**config.mk**
```make
export PLATFORM = asap7
export DESIGN_NAME = lcd_text_feeder
export DESIGN_NICKNAME = d
export VERILOG_FILES = /design/src/rtl/lcd_text_feeder.sv
export SDC_FILE = /design/constraint.sdc
export NUM_CORES = 1
export LEC_CHECK = 0
export BUFFER_PORTS_ARGS = -buffer_cell BUFx4_ASAP7_75t_R
export CORE_ASPECT_RATIO = 2
export CORE_MARGIN = 1
export CORE_UTILIZATION = 56
export CORNER = TC
export CTS_CLUSTER_SIZE = 20
export DETAILED_ROUTE_END_ITERATION = 16
export PLACE_DENSITY = 0.83
export RECOVER_POWER = 25
export SLEW_MARGIN = 25
export SYNTH_ARGS = -nofsm -noshare
export SYNTH_HDL_FRONTEND = slang
export SYNTH_SLANG_ARGS = --single-unit
```
**constraint.sdc**
```tcl
# times in ps, capacitances in fF
create_clock -name clk -period 370 [get_ports clk]
set_clock_uncertainty 5 [all_clocks]
set_input_delay 55.5 -clock clk [delete_from_list [all_inputs] [get_ports clk]]
set_output_delay 55.5 -clock clk [all_outputs]
set_load 5 [all_outputs]
```
**src/rtl/lcd_text_feeder.sv**
```systemverilog
// lcd_text_feeder: buffers ASCII bytes and turns them into LCD command/data requests for a COLS x 2 display.
// Latency: a byte pushed into an empty FIFO at edge N raises lcd_req after edge N+2; one printable char per 3 cycles.
// Backpressure: in_ready drops when the FIFO is full (overflowing bytes are dropped, sticky overflow); requests hold until lcd_ack.
// Optional feature macro LCD_AUTOCLEAR_EN: clear the display before the first character after a row1->row0 wrap.
module lcd_text_feeder #(
  parameter int FIFO_DEPTH = 16,
  parameter int COLS       = 16
) (
  input  logic                          clk,
  input  logic                          rst,
  input  logic                          in_valid,
  input  logic [7:0]                    in_data,
  output logic                          in_ready,
  input  logic                          init_done,
  output logic                          lcd_req,
  output logic                          lcd_rs,
  output logic [7:0]                    lcd_byte,
  input  logic                          lcd_ack,
  output logic [5:0]                    cursor_col,
  output logic                          cursor_row,
  output logic [$clog2(FIFO_DEPTH):0]   fifo_count,
  output logic                          busy,
  output logic                          overflow
);

  localparam int AW = $clog2(FIFO_DEPTH);
  localparam int CW = AW + 1;

  typedef enum logic [2:0] {
    ST_IDLE,
    ST_DISPATCH,
    ST_CLR,
    ST_ADDR,
    ST_DATA
  } state_t;

  // FIFO storage and pointers
  logic [7:0]    mem_q [FIFO_DEPTH];
  logic [AW-1:0] wr_ptr_q, rd_ptr_q;
  logic [CW-1:0] count_q, count_d;
  logic          overflow_q;
  logic          push, pop;
  logic [7:0]    fifo_head;

  // FSM and cursor state
  state_t        state_q;
  logic [7:0]    cur_q;
  logic [5:0]    col_q;
  logic          row_q;
  logic          wrap_q;
  logic          req_q, rs_q;
  logic [7:0]    byte_q;
`ifdef LCD_AUTOCLEAR_EN
  logic          autoclr_q;
`endif

  // Derived decode of the current byte and cursor addresses
  logic          cur_printable;
  logic          last_col;
  logic [7:0]    addr_here;
  logic [7:0]    addr_newline;

  assign in_ready   = (count_q != CW'(FIFO_DEPTH));
  assign push       = in_valid && in_ready;
  assign pop        = (state_q == ST_IDLE) && (count_q != '0) && init_done;
  assign fifo_head  = mem_q[rd_ptr_q];

  assign fifo_count = count_q;
  assign overflow   = overflow_q;
  assign busy       = (state_q != ST_IDLE);
  assign lcd_req    = req_q;
  assign lcd_rs     = rs_q;
  assign lcd_byte   = byte_q;
  assign cursor_col = col_q;
  assign cursor_row = row_q;

  // Classify the dispatched byte and precompute set-DDRAM-address commands
  always_comb begin
    cur_printable = (cur_q >= 8'h20) && (cur_q <= 8'h7E);
    last_col      = (col_q == 6'(COLS - 1));
    addr_here     = 8'h80 | ((row_q ? 8'h40 : 8'h00) + {2'b00, col_q});
    // newline without a pending wrap lands at column 0 of the other row
    addr_newline  = row_q ? 8'h80 : 8'hC0;
  end

  // Next FIFO occupancy from simultaneous push/pop
  always_comb begin
    count_d = count_q;
    case ({push, pop})
      2'b10:   count_d = count_q + 1'b1;
      2'b01:   count_d = count_q - 1'b1;
      default: count_d = count_q;
    endcase
  end

  // FIFO data array, no reset needed since pointers gate every read
  always_ff @(posedge clk) begin
    if (push) mem_q[wr_ptr_q] <= in_data;
  end

  // FIFO pointers, occupancy and sticky drop flag
  always_ff @(posedge clk or posedge rst) begin
    if (rst) begin
      wr_ptr_q   <= '0;
      rd_ptr_q   <= '0;
      count_q    <= '0;
      overflow_q <= 1'b0;
    end else begin
      if (push) wr_ptr_q <= wr_ptr_q + 1'b1;
      if (pop)  rd_ptr_q <= rd_ptr_q + 1'b1;
      count_q <= count_d;
      if (in_valid && !in_ready) overflow_q <= 1'b1;
    end
  end

  // Character dispatch FSM with registered request outputs and cursor tracking
  always_ff @(posedge clk or posedge rst) begin
    if (rst) begin
      state_q   <= ST_IDLE;
      cur_q     <= 8'h00;
      col_q     <= 6'd0;
      row_q     <= 1'b0;
      wrap_q    <= 1'b0;
      req_q     <= 1'b0;
      rs_q      <= 1'b0;
      byte_q    <= 8'h00;
`ifdef LCD_AUTOCLEAR_EN
      autoclr_q <= 1'b0;
`endif
    end else begin
      case (state_q)
        ST_IDLE: begin
          if (pop) begin
            cur_q   <= fifo_head;
            state_q <= ST_DISPATCH;
          end
        end

        ST_DISPATCH: begin
          if (cur_q == 8'h0C) begin
            req_q   <= 1'b1;
            rs_q    <= 1'b0;
            byte_q  <= 8'h01;
            state_q <= ST_CLR;
          end else if (cur_q == 8'h0A) begin
            // a newline right after a line wrap only consumes the wrap
            if (wrap_q) begin
              wrap_q <= 1'b0;
              byte_q <= addr_here;
            end else begin
              col_q  <= 6'd0;
              row_q  <= ~row_q;
              byte_q <= addr_newline;
`ifdef LCD_AUTOCLEAR_EN
              if (row_q) autoclr_q <= 1'b1;
`endif
            end
            req_q   <= 1'b1;
            rs_q    <= 1'b0;
            state_q <= ST_ADDR;
          end else if (cur_printable) begin
`ifdef LCD_AUTOCLEAR_EN
            if (autoclr_q) begin
              req_q   <= 1'b1;
              rs_q    <= 1'b0;
              byte_q  <= 8'h01;
              state_q <= ST_CLR;
            end else
`endif
            if (wrap_q) begin
              req_q   <= 1'b1;
              rs_q    <= 1'b0;
              byte_q  <= addr_here;
              state_q <= ST_ADDR;
            end else begin
              req_q   <= 1'b1;
              rs_q    <= 1'b1;
              byte_q  <= cur_q;
              state_q <= ST_DATA;
            end
          end else begin
            state_q <= ST_IDLE;
          end
        end

        ST_CLR: begin
          if (lcd_ack) begin
            col_q  <= 6'd0;
            row_q  <= 1'b0;
            wrap_q <= 1'b0;
`ifdef LCD_AUTOCLEAR_EN
            autoclr_q <= 1'b0;
            // an automatic clear continues with the character that triggered it
            if (autoclr_q && cur_printable) begin
              rs_q    <= 1'b1;
              byte_q  <= cur_q;
              state_q <= ST_DATA;
            end else begin
              req_q   <= 1'b0;
              state_q <= ST_IDLE;
            end
`else
            req_q   <= 1'b0;
            state_q <= ST_IDLE;
`endif
          end
        end

        ST_ADDR: begin
          if (lcd_ack) begin
            wrap_q <= 1'b0;
            if (cur_printable) begin
              rs_q    <= 1'b1;
              byte_q  <= cur_q;
              state_q <= ST_DATA;
            end else begin
              req_q   <= 1'b0;
              state_q <= ST_IDLE;
            end
          end
        end

        ST_DATA: begin
          if (lcd_ack) begin
            if (last_col) begin
              col_q  <= 6'd0;
              row_q  <= ~row_q;
              wrap_q <= 1'b1;
`ifdef LCD_AUTOCLEAR_EN
              if (row_q) autoclr_q <= 1'b1;
`endif
            end else begin
              col_q <= col_q + 6'd1;
            end
            req_q   <= 1'b0;
            state_q <= ST_IDLE;
          end
        end

        default: begin
          req_q   <= 1'b0;
          state_q <= ST_IDLE;
        end
      endcase
    end
  end

endmodule

```
== Word-level counts from Yosys, hierarchy flattened ==
Memory sizes are Yosys's and may differ from the RTL's. A register that Yosys moved wholly into a read port is not among the register bits.
Cells that the tools add are included.
Cells by class
  add/subtract/negate cells: 6
  $lt $le $gt $ge: 2
  equality and inequality tests: 23
  muxes and demuxes: 53
  bitwise logic cells: 2
  reduce and logical (&&, ||, !) cells: 22
Operator list (number)
  $mux 8: 6
  $mux 6: 6
  $mux 3: 8
  $mux 1: 22
  $mux 7: 3
  $ne 2x2->1 const B: 10
  $pmux 6 s3: 1
  $eq 8x4->1 const B: 2
  $pmux 8 s2: 1
  $pmux 3 s4: 1
  $reduce_and 6->1: 2
  $pmux 5 s2: 1
  $reduce_bool 3->1: 3
  $add 4x1->4 const B: 2
  $ge 8x6->1 const B: 1
  $le 8x7->1 const B: 1
  $add 7x6->7: 1
  $reduce_and 7->1: 1
  $add 6x1->6 const B: 1
  $eq 3x2->1 const B: 2
  $eq 6x4->1 const B: 1
  $pmux 1 s3: 2
  $add 5x1->5 const B: 1
  $logic_and 1x1->1: 5
  20 further kinds: 24
Storage, ports and cells
  flip-flop bits (word level): 35
  memory bits (writable): 128
  input port bits: 13
  output and inout bits: 25
  logic and storage cells: 120
  memories kept: 1
Memories
  mem_q: depth 16, width 8, read ports 1, clocked after memory_dff 1, wr ports 1, line 38  | logic [7:0] mem_q [FIFO_DEPTH];

== Longest topological paths before layout ==
Gate-level depths: netlist of the first run.
  depth after elaboration: 7
  mapped depth: 10
  depth with buffers taken out: 10

== Worst setup path before layout of the first run ==
Ideal clock, no wire load.
  path type: register to register
  start point: register count_q[3], in the netlist fifo_count[3]
  end point: register count_q[3], in the netlist fifo_count[3]
  library setup time: 8.6 ps
  arrival: 349.1 ps
  data required time: 356.4 ps
  path slack: 7.3 ps
  stages on the path, launching flop included: 11
  buffers on the path: 0
  period minus slack after synthesis: 362.7 ps
  cell sequence: DFFASRHQNx1 > AND4x2 > AO21x2 > AND3x1 > FAx1 > INVx1 > FAx1 > INVx1 > AND3x1 > AO21x1 > XNOR2x2
Between the ends
  cells in the longest elaborated chain, start to end: 5
  elaborated cells on any way between the ends: 11
  classes of those cells: add/sub: 2; eq/ne: 3; mux: 1; reduce/logical: 5
RTL lines
  from (decl): line 40  | logic [CW-1:0] count_q, count_d;
  from (signal assigned): line 111  | count_q <= count_d;
  parallel branches: the longest is 5 deep, another holds $sub 5x1->5
Several ways; the timed one is not identified.
A chain may end at the register's enable or synchronous reset.

== Final worst setup path of the first run ==
  start point: register count_q[0], in the netlist fifo_count[0]
  end point: register count_q[3], in the netlist fifo_count[3]
Same word-level chain as after synthesis.

==> flow_summary.toml, run 1 <==
[timing]
finalSetupTns_ps = 0
slew_headroom_pct = 35.7
worst_slew_pin_slew_ps = 206
whs_ps = 7.55
fin_crit_sh_pct = 94.7
period_minus_slack_ps = 350
rsz0062_at_grt = "no"
maxSlewViolCount = 0
hold_violations = 0
fmax_ghz = 2.85
setup_viol = 0

[logic_synthesis]
postSynth.asyncResetShare_pct = 25.1
synth_largest_area_cell = "DFFHQNx1"
synth.most_common_cell = "DFFHQNx1"
synth.area.top_cells = "DFFHQNx1 30%, DFFASRHQNx1 13%, AO21x1 8.9%, NAND2x1 7.5%, NOR2x1 6.6%"
ys_ff_latch = 171
synth_top_cell_area_share_pct = 30.2
synth_top_flop_cell = "DFFHQNx1"
synth_common_cells = "128 x DFFHQNx1, 126 x AO21x1, 106 x NAND2x1, 99 x INVx1, 93 x NOR2x1"
syn_inst = 959
synth_cell_types = 39
avgSynthCellArea_um2 = 0.129
yosys_warnings = 1
ys_seq_area_share_pct = 43.4
syn_area_um2 = 124

[clocking]
ctsHtreeMaxLevel = 4
insertion_delay_ps = 86
hold_buffers = 1
cts_setup_buffers = 0
clockRootBuffer = "BUFx4"
clock_sinks = 171
ctsResizeCount = 0
cts_buffers = 17
cts_tree = "done"
clockBufferDepth = 2
clk_pin_slew_ps = 16

[detailed_routing]
drc_errors = 0
first_pass_iters = 3
vias = 8160
viasPerCell = 6.89
wire_per_inst_um = 2.03
postRouteAntennaNets = 0
drt_iter0_markers = 203
wl_um = 2400

[critical_path]
crit_start = "fifo_count[0]$_DFFE_PP0P_"
required_ps = 435
arrival_ps = 415
worstSetupStartpointType = "flop"
crit_type = "reg2reg"
critPathMaxFanout = 4
r2r_start = "fifo_count[0]$_DFFE_PP0P_"
endpoint_kind = "flop"

[die]
start_util_pct = 56.8
die_width_um = 12.5
num_rows = 77
die_h_um = 23.0
die_area_um2 = 288
pin_count = 38
core_area_um2 = 218

[status]
outcome = "complete, no violations"

[global_route]
grt_overflow_total = 0
grt_first_pass_wirelength_um = 3790
grt_max_degree = 57
grt_pass1_vias = 7531
track_usage_pct = 10.5

[placement]
portBuffers = 37
post-place-cells = 1151
dp_hpwl_um = 1740
gp_congestion = 0.561

[power_and_ir_drop]
p_comb_share_pct = 47.1
vdd_ir_drop_max_uv = 8850
power.share.clock_pct = 13.7
p_switching_w = 0.00113
leakage_nw = 103
sw_frac_of_total_pct = 35.5
p_per_area_mw_per_mm2 = 23400
p_seq_share_pct = 39.3
p_int_w = 0.00205

[worst_hold_path]
hp-start = "lcd_ack"
hold_path_class = "in2reg"

[final_layout]
antenna_cells = 0
area_delta_synth_final_pct = 9.60
stdcell_count = 1184
final_layout_size_suffix_gt1_share_pct = 25.8
layout.nets = 1032

[flow_run]
drv_cap = 0
[kinds of logic (layout without fill, tap and decap cells)]
| kind of cell | after synthesis | in the layout | share of synthesized area, % |
|---|---|---|---|
| simple gates | 320 | 320 | 23.5 |
| fa+ha+maj | 2 | 2 | 0.330 |
| xor+xnor | 10 | 10 | 1.30 |
| compound gates | 283 | 283 | 23.2 |
| flops | 171 | 171 | 43.4 |
| buf+inv | 172 | 201 | 8.33 |
| other cells | 1 | 43 | 0.0354 |
[power by group through the flow]
stage               sequential [W]  combinational (W)  clock (W)
global placement           0.00126            0.00147          0
floorplan                  0.00122            0.00133          0
CTS                        0.00125            0.00149   0.000436
detailed placement         0.00126            0.00148          0
global route               0.00126            0.00156   0.000453
finish                     0.00125            0.00149   0.000433
[through the flow]
step / cell area [um2] / utilization (%) / setup slack [ps] / power (W)
global route: 136 / 62.2 / 0.542 / 0.00327
CTS: 136 / 62.3 / 18.4 / 0.00318
finish: 136 / 62.2 / 19.6 / 0.00317
floorplan: 126 / - / 7.26 / 0.00255
global placement: 131 / 60.0 / 27.1 / 0.00273
detailed placement: 131 / 60.0 / 19.5 / 0.00275
[metal layers]
metal | global-route usage (%) | vias to the layer above | routed length [um]
M1 | - | 3270 | -
M2 | 19.2 | 4520 | 740
M3 | 25.7 | 340 | 1460
M4 | 2.57 | 30 | 156
M5 | 2.50 | 0 | 49
M6 | 0 | 0 | 0
M7 | 0 | - | 0
[flip-flops by register name, indices dropped and copies added (netlist names), 3 cells and up]
signal / count
mem_q: 128
cur_q: 8
lcd_byte: 8
cursor_col: 6
fifo_count: 5
rd_ptr_q: 4
wr_ptr_q: 4
state_q: 3
[layout make-up]
type / count / area [um2]
fill: 1148 / 82.2
sequential: 171 / 53.6
tie: 43 / 1.88
multi-input combinational: 615 / 59.7
tap: 154 / 4.49
timing repair buffer: 69 / 6.68
inverter: 100 / 4.39
clock buffer: 26 / 4.33
clock inverter: 6 / 0.452
[path summary, 6_finish.rpt]
check | cells past startpoint | end | slack (ps)
min reg2reg | 1 | overflow$_DFFE_PP0P_ | 50
min in group asynchronous | 3 | fifo_count[0]$_DFFE_PP0P_ | 28
min | 3 | wrap_q$_DFFE_PP0P_ | 8
max reg2reg | 10 | fifo_count[3]$_DFFE_PP0P_ | 20
max in group asynchronous | 3 | lcd_byte[6]$_DFFE_PP0P_ | 276
max | 10 | fifo_count[3]$_DFFE_PP0P_ | 20
[critical path: stages, from the launching register on]
cell and delay (ps):
DFFASRHQNx1 68, AND4x2 49, AO21x2 27, AND3x1 33, FAx1 25, INVx1 24
FAx1 25, INVx1 14, AND3x1 24, AO21x1 18, XNOR2x2 23
[placed cells by master, fill, tap and decap left out, types with 3 or more instances in the layout]
master and n:
AND3x1 28, OA211x2 53, AOI22x1 5, OAI21x1 14, AOI21x1 4, NAND2x1 106
BUFx2 11, BUFx4 38, DFFHQNx1 128, OR4x1 6, OA21x2 64, BUFx8 3
OR3x1 37, AO21x1 126, TIEHIx1 43, BUFx10 17, AND2x2 24, OR2x2 5
AND4x1 10, INVx1 99, AO32x1 9, OAI22x1 4, INVx3 5, DFFASRHQNx1 43
NOR2x1 93, XNOR2x2 9, BUFx3 25
(Power assumes the default switching activity.)
==> run 2: changes to the inputs <==
--- a/config.mk
+++ b/config.mk
@@ -12,6 +12,7 @@
 export CORNER = TC
 export CTS_CLUSTER_SIZE = 20
 export DETAILED_ROUTE_END_ITERATION = 16
+export HOLD_SLACK_MARGIN = 15.0
 export PLACE_DENSITY = 0.83
 export RECOVER_POWER = 25
 export SLEW_MARGIN = 25
==> flow_summary.toml, run 2 (same netlist as run 1, synthesis figures left out) <==
[global_route]
top_usage_layer = "M3"
grt_pass1_vias = 7601
grt_use_m4_pct = 2.54
m3_usage_pct = 25.8
grt_first_pass_wirelength_um = 3800
track_usage_pct = 10.5
grtUsagem2_pct = 19.3
grt_overflow_total = 0
grt_max_degree = 57

[final_layout]
stdcell_count = 1195
fin_util_pct = 62.6
largest_register_ffs = 128
final_common_cell = "DFFHQNx1"
final_cell_mix = "128 x DFFHQNx1, 126 x AO21x1, 106 x NAND2x1"
antenna_cells = 0
top_register = "mem_q"
layout.nets = 1043
area_delta_synth_final_pct = 10.2
final_layout_size_suffix_gt1_share_pct = 26.6
nFillCells = 1137

[die]
num_rows = 77
die_area_um2 = 288
start_util_pct = 56.8
die_width_um = 12.5
pin_count = 38
die_h_um = 23.0
core_area_um2 = 218

[timing]
fmax_ghz = 2.86
rsz0062_at_grt = "no"
fin_crit_sh_pct = 94.6
maxSlewViolCount = 0
worst_slew_pin_slew_ps = 204
hold_violations = 0
setup_viol = 0
finalSetupTns_ps = 0
slew_headroom_pct = 36.2
period_minus_slack_ps = 350
whs_ps = 22.9

[power_and_ir_drop]
vdd_ir_drop_max_uv = 8810
leakage_nw = 103
p_per_area_mw_per_mm2 = 23300

[detailed_routing]
drt_iter0_markers = 226
m3_length_um = 1460
viasPerCell = 6.90
wl_m4_um = 163
wl_um = 2420
first_pass_iters = 3
vias = 8246
postRouteAntennaNets = 0
wire_per_inst_um = 2.02
drc_errors = 0
wl_m2_um = 741

[critical_path]
reg2regPathDepth = 10
required_ps = 435
critPathMaxFanout = 4
worstSetupStartpointType = "flop"
arrival_ps = 415
endpoint_kind = "flop"
crit_slowest_cell = "DFFASRHQNx1"
slowest_delay_ps = 68
crit_chain = "AND4x2 -> AO21x2 -> AND3x1 -> FAx1 -> INVx1 -> FAx1 -> INVx1 -> AND3x1 -> AO21x1 -> XNOR2x2"
crit_type = "reg2reg"

[worst_hold_path]
hold_path_class = "in2reg"
worstHoldPathCells = 4

[placement]
dp_hpwl_um = 1740
portBuffers = 37
post-place-cells = 1151
gp_congestion = 0.561

[clocking]
cts_tree = "done"
clockBufferDepth = 2
clk_pin_slew_ps = 16
cts_buffers = 17
ctsHtreeMaxLevel = 4
clock_sinks = 171
clockRootBuffer = "BUFx4"
insertion_delay_ps = 86

[status]
outcome = "complete, no violations"

[flow_run]
drv_cap = 0
run 2: cell count changes in the layout (fill, tap and decap cells not counted), sizes merged:
cell / change
BUF: +11
run 2: path summary, 6_finish.rpt:
check,start,endpoint,slack [ps]
max in group asynchronous,rst,lcd_byte[6]$_DFFE_PP0P_,259
worst min register to register,overflow$_DFFE_PP0P_,overflow$_DFFE_PP0P_,50
worst min-delay path,lcd_ack,wrap_q$_DFFE_PP0P_,23
worst max register to register,fifo_count[0]$_DFFE_PP0P_,fifo_count[3]$_DFFE_PP0P_,20
min in group asynchronous,rst,fifo_count[1]$_DFFE_PP0P_,45
worst max-delay path,fifo_count[0]$_DFFE_PP0P_,fifo_count[3]$_DFFE_PP0P_,20
run 2: layout make-up:
class                   instances  area, um2  share of cell area [%]
clock buffers                  26       4.33                    3.18
clock inverters                 6      0.452                   0.331
inverters                     100       4.39                    3.22
multi-input cells             615       59.7                    43.8
flip-flops and latches        171       53.6                    39.3
well taps                     154       4.49                    3.29
tie cells                      43       1.88                    1.38
repair buffers                 80       7.48                    5.49
run 2: power by group:
part	switching [W]	leakage, nW	total [W]	internal [W]
clock network	0.000196	6.64	0.000433	0.000238
logic	0.000709	60.1	0.00150	0.000786
registers	0.000224	36.7	0.00125	0.00102
total	0.00113	103	0.00318	0.00205
run 2: layer usage:
layer / part of all wire [%] / up-vias
M7: 0 / -
M6: 0 / 0
M5: 2.0 / 0
M4: 6.7 / 29
M3: 60 / 363
M2: 31 / 4562
M1: - / 3292
run 2: worst max-delay path: cells and delay by family, from the launching register on:
family / cells / cell delay, ps
DFF: 1 / 68
buffers and inverters: 2 / 37
AOI/OAI and AO/OA: 2 / 45
and+or+nand+nor: 3 / 106
xor gates and xnor gates: 1 / 23
adders and majority gates: 2 / 50
run 2: through the flow:
step | cell area (um2) | total power (W) | setup slack [ps]
detailed placement | 131 | 0.00275 | 19.5
global placement | 131 | 0.00273 | 27.1
floorplan | 126 | 0.00255 | 7.26
finish | 136 | 0.00318 | 19.9
global route | 136 | 0.00328 | 0.680
CTS | 136 | 0.00318 | 18.4
run 2: timing repair:
item / 4_1_cts / 5_1_grt
endpoints found under the setup margin: 0 / 0
endpoints found under the hold margin: 136 / 0
setup buffers: 0 / 0
resized for setup: 0 / 0
hold buffers: 12 / 0
